--- src/rtl/alu_share_arbiter_pkg.sv ---
// Shared definitions for the two-port ALU arbiter:
// widths, EX command encodings and status-register bit positions.
package alu_share_arbiter_pkg;

   localparam int WORD_WIDTH = 32;
   localparam int CMD_WIDTH  = 4;

   localparam logic [CMD_WIDTH-1:0] EX_ADD = 4'h1;
   localparam logic [CMD_WIDTH-1:0] EX_ADC = 4'h2;
   localparam logic [CMD_WIDTH-1:0] EX_SUB = 4'h3;
   localparam logic [CMD_WIDTH-1:0] EX_SBC = 4'h4;
   localparam logic [CMD_WIDTH-1:0] EX_AND = 4'h5;
   localparam logic [CMD_WIDTH-1:0] EX_OR  = 4'h6;
   localparam logic [CMD_WIDTH-1:0] EX_XOR = 4'h7;
   localparam logic [CMD_WIDTH-1:0] EX_MOV = 4'h8;

   localparam int SR_Z = 3;
   localparam int SR_C = 2;
   localparam int SR_N = 1;
   localparam int SR_V = 0;

   typedef enum logic {
      ST_EMPTY = 1'b0,
      ST_FULL  = 1'b1
   } out_state_t;

endpackage

--- src/rtl/alu_share_arbiter_alu.sv ---
// Single-cycle combinational ALU producing a result and {Z,C,N,V}.
// Subtraction is a + ~b + 1, so C=1 means no borrow.
module alu_share_arbiter_alu
   import alu_share_arbiter_pkg::*;
#(
   parameter int W = WORD_WIDTH
) (
   input  logic [W-1:0]         i_val1,
   input  logic [W-1:0]         i_val2,
   input  logic                 i_cin,
   input  logic [CMD_WIDTH-1:0] i_cmd,
   output logic [W-1:0]         o_alu_out,
   output logic [3:0]           o_sr
);

   logic [W-1:0] w_b;
   logic         w_ci;
   logic         w_arith;
   logic [W:0]   w_sum;

   always_comb begin
      w_b     = i_val2;
      w_ci    = 1'b0;
      w_arith = 1'b0;
      case (i_cmd)
         EX_ADD: w_arith = 1'b1;
         EX_ADC: begin
            w_arith = 1'b1;
            w_ci    = i_cin;
         end
         EX_SUB: begin
            w_arith = 1'b1;
            w_b     = ~i_val2;
            w_ci    = 1'b1;
         end
         EX_SBC: begin
            w_arith = 1'b1;
            w_b     = ~i_val2;
            w_ci    = i_cin;
         end
         default: ;
      endcase
   end

   assign w_sum = {1'b0, i_val1} + {1'b0, w_b} + {{W{1'b0}}, w_ci};

   always_comb begin
      o_alu_out = '0;
      case (i_cmd)
         EX_ADD, EX_ADC,
         EX_SUB, EX_SBC: o_alu_out = w_sum[W-1:0];
         EX_AND:         o_alu_out = i_val1 & i_val2;
         EX_OR:          o_alu_out = i_val1 | i_val2;
         EX_XOR:         o_alu_out = i_val1 ^ i_val2;
         EX_MOV:         o_alu_out = i_val2;
         default:        o_alu_out = '0;
      endcase
   end

   always_comb begin
      o_sr       = '0;
      o_sr[SR_Z] = (o_alu_out == '0);
      o_sr[SR_C] = w_arith & w_sum[W];
      o_sr[SR_N] = o_alu_out[W-1];
      o_sr[SR_V] = w_arith & (i_val1[W-1] == w_b[W-1])
                 & (o_alu_out[W-1] != i_val1[W-1]);
   end

endmodule

--- src/rtl/alu_share_arbiter.sv ---
// Round-robin sharing of one ALU between the EX stage (port 0) and an
// auxiliary unit (port 1), with a registered result slot and the SR.
module alu_share_arbiter #(
   parameter int WORD_WIDTH = alu_share_arbiter_pkg::WORD_WIDTH,
   parameter int CMD_WIDTH  = alu_share_arbiter_pkg::CMD_WIDTH
) (
   input  logic                  clk,
   input  logic                  rst_n,
   input  logic [1:0]            req_valid,
   output logic [1:0]            req_ready,
   input  logic [WORD_WIDTH-1:0] req0_val1,
   input  logic [WORD_WIDTH-1:0] req0_val2,
   input  logic [CMD_WIDTH-1:0]  req0_cmd,
   input  logic                  req0_s,
   input  logic [WORD_WIDTH-1:0] req1_val1,
   input  logic [WORD_WIDTH-1:0] req1_val2,
   input  logic [CMD_WIDTH-1:0]  req1_cmd,
   input  logic                  req1_s,
   output logic [1:0]            resp_valid,
   input  logic [1:0]            resp_ready,
   output logic [WORD_WIDTH-1:0] resp_data,
   output logic [3:0]            resp_sr,
   output logic [3:0]            sr
);

   import alu_share_arbiter_pkg::*;

   out_state_t            r_state;
   out_state_t            w_state_nxt;
   logic                  r_owner;
   logic                  r_rr_last;
   logic [WORD_WIDTH-1:0] r_data;
   logic [3:0]            r_rsr;
   logic [3:0]            r_sr;

   logic                  w_can_issue;
   logic [1:0]            w_grant;
   logic                  w_accept;
   logic                  w_sel;
   logic [WORD_WIDTH-1:0] w_val1;
   logic [WORD_WIDTH-1:0] w_val2;
   logic [CMD_WIDTH-1:0]  w_cmd;
   logic                  w_s;
   logic [WORD_WIDTH-1:0] w_alu_out;
   logic [3:0]            w_alu_sr;

   // On a tie the port that did not win last time is granted.
   always_comb begin
      w_grant = 2'b00;
      case (req_valid)
         2'b01:   w_grant = 2'b01;
         2'b10:   w_grant = 2'b10;
         2'b11:   w_grant = r_rr_last ? 2'b01 : 2'b10;
         default: w_grant = 2'b00;
      endcase
   end

   assign w_can_issue = (r_state == ST_EMPTY) | resp_ready[r_owner];
   assign req_ready   = w_can_issue ? w_grant : 2'b00;
   assign w_accept    = |(req_valid & req_ready);
   assign w_sel       = req_ready[1];

   assign w_val1 = w_sel ? req1_val1 : req0_val1;
   assign w_val2 = w_sel ? req1_val2 : req0_val2;
   assign w_cmd  = w_sel ? req1_cmd  : req0_cmd;
   assign w_s    = w_sel ? req1_s    : req0_s;

   alu_share_arbiter_alu #(
      .W (WORD_WIDTH)
   ) u_alu (
      .i_val1    (w_val1),
      .i_val2    (w_val2),
      .i_cin     (r_sr[SR_C]),
      .i_cmd     (w_cmd),
      .o_alu_out (w_alu_out),
      .o_sr      (w_alu_sr)
   );

   always_comb begin
      w_state_nxt = r_state;
      resp_valid  = 2'b00;
      case (r_state)
         ST_EMPTY: begin
            if (w_accept) w_state_nxt = ST_FULL;
         end
         ST_FULL: begin
            resp_valid = r_owner ? 2'b10 : 2'b01;
            if (resp_ready[r_owner] && !w_accept)
               w_state_nxt = ST_EMPTY;
         end
         default: w_state_nxt = ST_EMPTY;
      endcase
   end

   always_ff @(posedge clk) begin
      if (!rst_n) r_state <= ST_EMPTY;
      else        r_state <= w_state_nxt;
   end

   always_ff @(posedge clk) begin
      if (!rst_n) begin
         r_owner   <= 1'b0;
         r_rr_last <= 1'b1;
         r_data    <= '0;
         r_rsr     <= '0;
         r_sr      <= '0;
      end else if (w_accept) begin
         r_owner   <= w_sel;
         r_rr_last <= w_sel;
         r_data    <= w_alu_out;
         r_rsr     <= w_alu_sr;
         if (w_s) r_sr <= w_alu_sr;
      end
   end

   assign resp_data = r_data;
   assign resp_sr   = r_rsr;
   assign sr        = r_sr;

endmodule
--- config.mk ---
export PLATFORM = ihp-sg13g2
export DESIGN_NAME = alu_share_arbiter
export DESIGN_NICKNAME = d
export VERILOG_FILES = /design/src/rtl/alu_share_arbiter_pkg.sv /design/src/rtl/alu_share_arbiter_alu.sv /design/src/rtl/alu_share_arbiter.sv
export SDC_FILE = /design/constraint.sdc
export NUM_CORES = 1
export LEC_CHECK = 0
export ABC_AREA = 1
export ABC_CLOCK_PERIOD_IN_PS = 7250
export BUFFER_PORTS_ARGS = -buffer_cell sg13g2_buf_4
export CAP_MARGIN = 0
export CORE_MARGIN = 25
export CORE_UTILIZATION = 56
export DETAILED_ROUTE_END_ITERATION = 7
export PLACE_DENSITY = 0.95
export RECOVER_POWER = 25
export SYNTH_ARGS = -nofsm -noshare
export SYNTH_HDL_FRONTEND = slang
export SYNTH_HIERARCHICAL = 1
export SYNTH_SLANG_ARGS = --single-unit
--- constraint.sdc ---
create_clock -name clk -period 7.25 [get_ports clk]
set_clock_uncertainty 0.15 [all_clocks]
set_input_delay 0.3625 -clock clk [delete_from_list [all_inputs] [get_ports clk]]
set_output_delay 0.3625 -clock clk [all_outputs]
set_load 0.02 [all_outputs]
# Word-level counts from Yosys, hierarchy flattened
# Cells that the tools add are included.
classes:
  n_eq_ne: 13
  addsub: 2
  n_reduce_logical: 8
  muxes: 18
  n_bitwise: 10
  order_cmp: 1
ops:
  columns: ["operator", "n"]
  rows:
  - ["$pmux W32 S5", 1]
  - ["$mux W32", 3]
  - ["$add A32 B32 Y33", 1]
  - ["$add A33 B1 Y33", 1]
  - ["$and A32 B32 Y32", 1]
  - ["$logic_not A32 Y1", 1]
  - ["$not A32 Y32", 1]
  - ["$or A32 B32 Y32", 1]
  - ["$xor A32 B32 Y32", 1]
  - ["$eq A4 B3 Y1 const B", 4]
  - ["$eq A4 B2 Y1 const B", 2]
  - ["$mux W2", 4]
  - ["$mux W1", 6]
  - ["$pmux W2 S3", 1]
  - ["$reduce_or A2 Y1", 3]
  - ["$eq A2 B2 Y1 const B", 2]
  - ["$eq A4 B1 Y1 const B", 1]
  - ["$eq A4 B4 Y1 const B", 1]
  - ["$mux W4", 1]
  - ["$pmux W1 S2", 2]
  - ["$reduce_or A4 Y1", 1]
  - ["$and A1 B1 Y1", 3]
  - ["$and A2 B2 Y2", 1]
  - ["$eq A2 B1 Y1 const B", 1]
  - ["other kinds (8)", 8]
word_totals:
  wordCells: 58
  inputBits: 144
  regBits: 43
  out_inout_bits: 44

# Longest topological paths before layout
logic_depth:
  ltp_word: 13
  ltp_mapped: 50
  ltp_nobuf: 48

# Modules after synthesis
# Netlist, hierarchy kept.
modules_own_cells:
  columns: ["module", "n_inst", "seq_area_each_um2", "area_each_um2", "cells_each"]
  rows:
  - ["alu_share_arbiter_alu", 1, 0.0, 5720.4, 675]
  - ["alu_share_arbiter", 1, 2106.5, 5122.1, 293]

# Least setup slack after synthesis
# OpenSTA, ideal clock, no wires.
synth_timing:
  path_kind: "in2reg"
  startpoint: "input port req_valid[1]"
  endpoint: "register r_sr[3] (netlist: sr[3])"
  n_path_buf: 3
  setup_ns: 0.120
  cell_stages: 47
  t_required_ns: 6.980
  setup_slack_ns: 3.239
  arrival_ns: 3.741
  path_cell_list: "inv_4 a21oi_2 nand3_1 buf_8 buf_8 mux2_1 buf_8 nor2_2 nand2_2 nand2_2 xor2_1 xnor2_1 o21ai_1 nand2_2 nand2_1 nand2_2 nand2_2 nand3_1 (+11 left out) nand2_2 nand2_2 nand3_1 nand2_2 nand2_1 nand3_1 nand2_2 nor2_1 nand2_1 nor2_2 nand3_1 nor3_2 nand3_1 nor2_1 nor2_1 nand2_1 nand2_1 nor2_1"
synth_between:
  elab_chain_len: 11
  elab_cells_between_ends: 33
  classes_between: "add/sub (2); eq/ne (11); mux (9); bitwise (5); reduce/logical (6)"
synth_rtl:
  columns: ["item", "line", "rtl"]
  rows:
  - ["start: declaration", "alu_share_arbiter.sv:9", "input logic [1:0] req_valid,"]
  - ["$eq A2 B2 Y1 or $eq A2 B1 Y1 (tied branches)", "alu_share_arbiter.sv:50", "case (req_valid)"]
  - ["$pmux W2 S3 *", "alu_share_arbiter.sv:50", null]
  - ["$mux W2 *", "alu_share_arbiter.sv:59", "assign req_ready = w_can_issue ? w_grant : 2'b00;"]
  - ["$mux W4 *", "alu_share_arbiter.sv:65", "assign w_cmd = w_sel ? req1_cmd : req0_cmd;"]
  - ["named net w_cmd[0]", "alu_share_arbiter.sv:42", "logic [CMD_WIDTH-1:0] w_cmd;"]
  - ["$eq A4 B2 Y1 or $eq A4 B3 Y1 (tied branches)", "alu_share_arbiter_alu.sv:25, alu_share_arbiter_alu.sv:49", null]
  - ["$reduce_or A2 Y1 (no source line)", null, null]
  - ["$mux W32", null, null]
  - ["$add A32 B32 Y33", "alu_share_arbiter_alu.sv:45", "assign w_sum = {1'b0, i_val1} + {1'b0, w_b} + {{W{1'b0}}, w_ci};"]
  - ["$add A33 B1 Y33", "alu_share_arbiter_alu.sv:45", null]
  - ["$pmux W32 S5 *", "alu_share_arbiter_alu.sv:49", "case (i_cmd)"]
  - ["named net w_alu_out[25]", "alu_share_arbiter.sv:44", "logic [WORD_WIDTH-1:0] w_alu_out;"]
  - ["$logic_not A32 Y1 *", "alu_share_arbiter_alu.sv:62", "o_sr[SR_Z] = (o_alu_out == '0);"]
  - ["named net w_alu_sr[3]", "alu_share_arbiter.sv:45", "logic [3:0] w_alu_sr;"]
  - ["end signal: assignment", "alu_share_arbiter.sv:112", "if (w_s) r_sr <= w_alu_sr;"]
  - ["end: declaration", "alu_share_arbiter.sv:34", "logic [3:0] r_sr;"]
# Mark *: on every way through the listed nets, which the timed path passes. The rest lies on a longest branch.
# A chain may end at the register's enable or synchronous reset.

# Worst setup path after layout
layout_timing:
  startpoint: "register r_owner"
  endpoint: "register r_sr[3] (netlist: sr[3])"
layout_between:
  elab_chain_len: 12
  elab_cells_between_ends: 32
  classes_between: "add/sub (2); eq/ne (8); mux (10); bitwise (6); reduce/logical (6)"
layout_rtl:
  columns: ["item", "line", "rtl"]
  rows:
  - ["start: declaration", "alu_share_arbiter.sv:30", "logic r_owner;"]
  - ["start signal: assignment", "alu_share_arbiter.sv:108", "r_owner <= w_sel;"]
  - ["$mux W1 (not written as such) * (2 in series)", "alu_share_arbiter.sv:58", "assign w_can_issue = (r_state == ST_EMPTY) | resp_ready[r_owner];"]
  - ["$or A1 B1 Y1 *", "alu_share_arbiter.sv:58", null]
  - ["$mux W2 *", "alu_share_arbiter.sv:59", null]
  - ["$mux W4 *", "alu_share_arbiter.sv:65", null]
  - ["named net w_cmd[3]", "alu_share_arbiter.sv:42", null]
  - ["$eq A4 B2 Y1 or $eq A4 B3 Y1 (tied branches)", "alu_share_arbiter_alu.sv:25, alu_share_arbiter_alu.sv:49", null]
  - ["$reduce_or A2 Y1 (no source line)", null, null]
  - ["$mux W32", null, null]
  - ["$add A32 B32 Y33", "alu_share_arbiter_alu.sv:45", null]
  - ["$add A33 B1 Y33", "alu_share_arbiter_alu.sv:45", null]
  - ["$pmux W32 S5 *", "alu_share_arbiter_alu.sv:49", null]
  - ["$logic_not A32 Y1 *", "alu_share_arbiter_alu.sv:62", null]
  - ["named net w_alu_sr[3]", "alu_share_arbiter.sv:45", null]
# Mark *: on every way through the listed nets, which the timed path passes. The rest lies on a longest branch. The select of a mux whose other input is x is not followed.

==> out/metrics.yaml <==
synth_area_per_cell_sq_um: 11.2
synth_area_sq_um: 10800
rows: 36
viasPerCell: 5.87
pwr-share-clk_pct: 11.7
fp.dieW_um: 189
fin_area_sq_um: 13600
crit_type: "flip-flop to flip-flop"
drtIter0Drc: 474
route.detailed.drc: 0
pwr-share-seq_pct: 38.0
core_area_sq_um: 18800
clock_tree.root_cell: "buf_4"
ys_ff_latch: 43
status: "completed"
wl_metal2_mm: 15.4
dp_hpwl_mm: 25.5
route.metal4.wl_mm: 2.49
numPortBuffers: 187
ys.flop_type: "dfrbpq_1"
numCtsBuffers: 9
cp.required_ps: 7220
htree_levels: 3
dieArea_sq_um: 35800
slew_headroom_pct: 81.0
synth_cell_types: 34
synth_top_area_share_pct: 19.4
synth_top_area_cell: "dfrbpq_1"
cts_setup_buffers: 0
fmax_mhz: 211
antenna_found_initial: 0
grt_overflow_total: 0
routed_wl_mm: 29.7
tritoncts: "done"
p_per_area_nw_per_um2: 71.9
ant_nets: 0
drtPass1Iterations: 5
crit_path_frequent_cell: "nand3_1"
syn_inst: 968
path_clk_slew_ps: 40
num_antenna_cells: 0
gp_congestion: 0.550
hold_viol_final: 0
cts_hold_buf: 0
rsz0062_at_grt: "false"
cts_resized: 0
drv_fanout: 0
cp_data_arrival_time_ps: 4710
wl_metal3_mm: 11.8
cts_sinks: 43
die_h_um: 189
yosysMostFrequentCell: "inv_1"
critPathCaptureType: "flip-flop"
final_nets: 1363
ios: 188
cts_max_path_buffers: 2
startpoint_type: "flip-flop"
p_int_uw: 612
drive_gt1_share_pct: 18.8
setup_viol_count_final: 0
grt_max_degree: 9
ir_drop_v: 0.000827
worstPathMaxFanout: 8
vias: 7175
period_needed_ps: 4740
fin_crit_sh_pct: 65.4
grt_pass1_vias: 6779
setup_tns_ps: 0
clk_latency_ps: 250
slew_viol_final: 0
synth_commonest_cells: "inv_1 (160), a21oi_1 (121), nand2_1 (121)"
design_power_total_uw: 975
cap_violations: 0
place_area_sq_um: 13600
initial_core_util_pct: 57.6
leakage_nw: 420
grt_usage_pct: 10.8
power.switching_uw: 363
grt_pass1_wl_mm: 45.0
seq_area_frac_synth_pct: 19.4
taps: 0
slowest_stage: "nand3_1"
p_comb_share_pct: 50.3
area_growth_pct: 25.2
hp-class: "flip-flop to flip-flop"
slowest_delay_ps: 310
yosysWarnings: 4
tightestPinTransition_ps: 476
switching_share_pct: 37.3
wl_per_cell_um: 24.3
synthTopCellsByArea: "dfrbpq_1 (19%), mux2_1 (11%), a21oi_1 (10%), o21ai_1 (9.0%), nand2_1 (8.1%)"
[registers in the layout, summed over array words and instances (netlist names)]
| register | cells |
|---|---|
| resp_sr | 4 |
| r_owner | 1 |
| r_rr_last | 1 |
| sr | 4 |
| resp_data | 32 |
| r_state | 1 |
[layer usage]
layer | track usage (%) | part of all wire (%) | up-vias
Metal3 | 15.2 | 40 | 412
Metal5 | 0 | 0.094 | -
Metal2 | 29.1 | 52 | 3144
Metal1 | - | - | 3615
Metal4 | 0.445 | 8.4 | 4
[through the flow]
| stage | setup slack [ps] | util (%) | hold slack (ps) | std cells |
|---|---|---|---|---|
| finish | 2510 | 72.1 | 139 | 1222 |
| global route | 2080 | 72.1 | 117 | 1222 |
| CTS | 2610 | 72.9 | 127 | 1222 |
| detailed placement | 2440 | 72.1 | 134 | 1208 |
| global placement | 2650 | 72.1 | 129 | 1208 |
| floorplan | 3240 | - | 167 | 1010 |
[final timing paths]
kind	startpoint	to	slack (ps)	cells after the start
worst max-delay path	r_owner	sr[3]	2510	41
worst min-delay path	resp_data[3]	resp_data[3]	140	2
worst max register to register	r_owner	sr[3]	2510	41
worst min register to register	resp_data[3]	resp_data[3]	140	2
[critical path: cells and delay by family, from the launching register on]
kind                      cells  cell delay (ps)
DFF                           1              250
AOI/OAI and AO/OA             1              110
buffers and inverters         1              240
xor gates and xnor gates      3              480
muxes                         1              270
and+or+nand+nor              35             3110
[power groups by stage]
| stage | combinational, mW | clock, mW | sequential, mW |
|---|---|---|---|
| 3_5_place_dp | 0.493 | 0 | 0.377 |
| 4_1_cts | 0.495 | 0.117 | 0.372 |
| 6_report | 0.490 | 0.114 | 0.371 |
| 2_1_floorplan | 0.340 | 0 | 0.391 |
| 3_3_place_gp | 0.477 | 0 | 0.376 |
| 5_1_grt | 0.539 | 0.126 | 0.373 |
[cell families (layout without fill, tap and decap cells)]
group | after synthesis | after routing | synth area share, %
flip-flops | 43 | 43 | 19.4
AO/OA/AOI/OAI | 246 | 246 | 21.1
multiplexers | 68 | 68 | 11.4
AND/OR/NAND/NOR | 366 | 366 | 28.2
XOR/XNOR | 39 | 39 | 5.22
buffers and inverters | 205 | 417 | 14.6
other | 1 | 43 | 0.0669
[placed cells by master, fill, tap and decap left out, types with 20 or more instances in the layout]
| master | count |
|---|---|
| a21oi_1 | 121 |
| buf_1 | 74 |
| buf_4 | 175 |
| dfrbpq_1 | 43 |
| inv_1 | 165 |
| mux2_1 | 68 |
| nand2_1 | 121 |
| nand2_2 | 35 |
| nand3_1 | 49 |
| nor2_1 | 95 |
| nor2b_1 | 20 |
| o21ai_1 | 107 |
| tiehi | 43 |
| xnor2_1 | 28 |
[final cells by class]
| type | count | area, sq um |
|---|---|---|
| Fill cell | 951 | 5240 |
| Clock inverter | 5 | 27.2 |
| Tie cell | 43 | 312 |
| Inverter | 163 | 900 |
| Clock buffer | 9 | 131 |
| Sequential cell | 43 | 2110 |
| Timing Repair Buffer | 240 | 2950 |
| Multi-Input combinational cell | 719 | 7150 |
(Power assumes the default switching activity.)
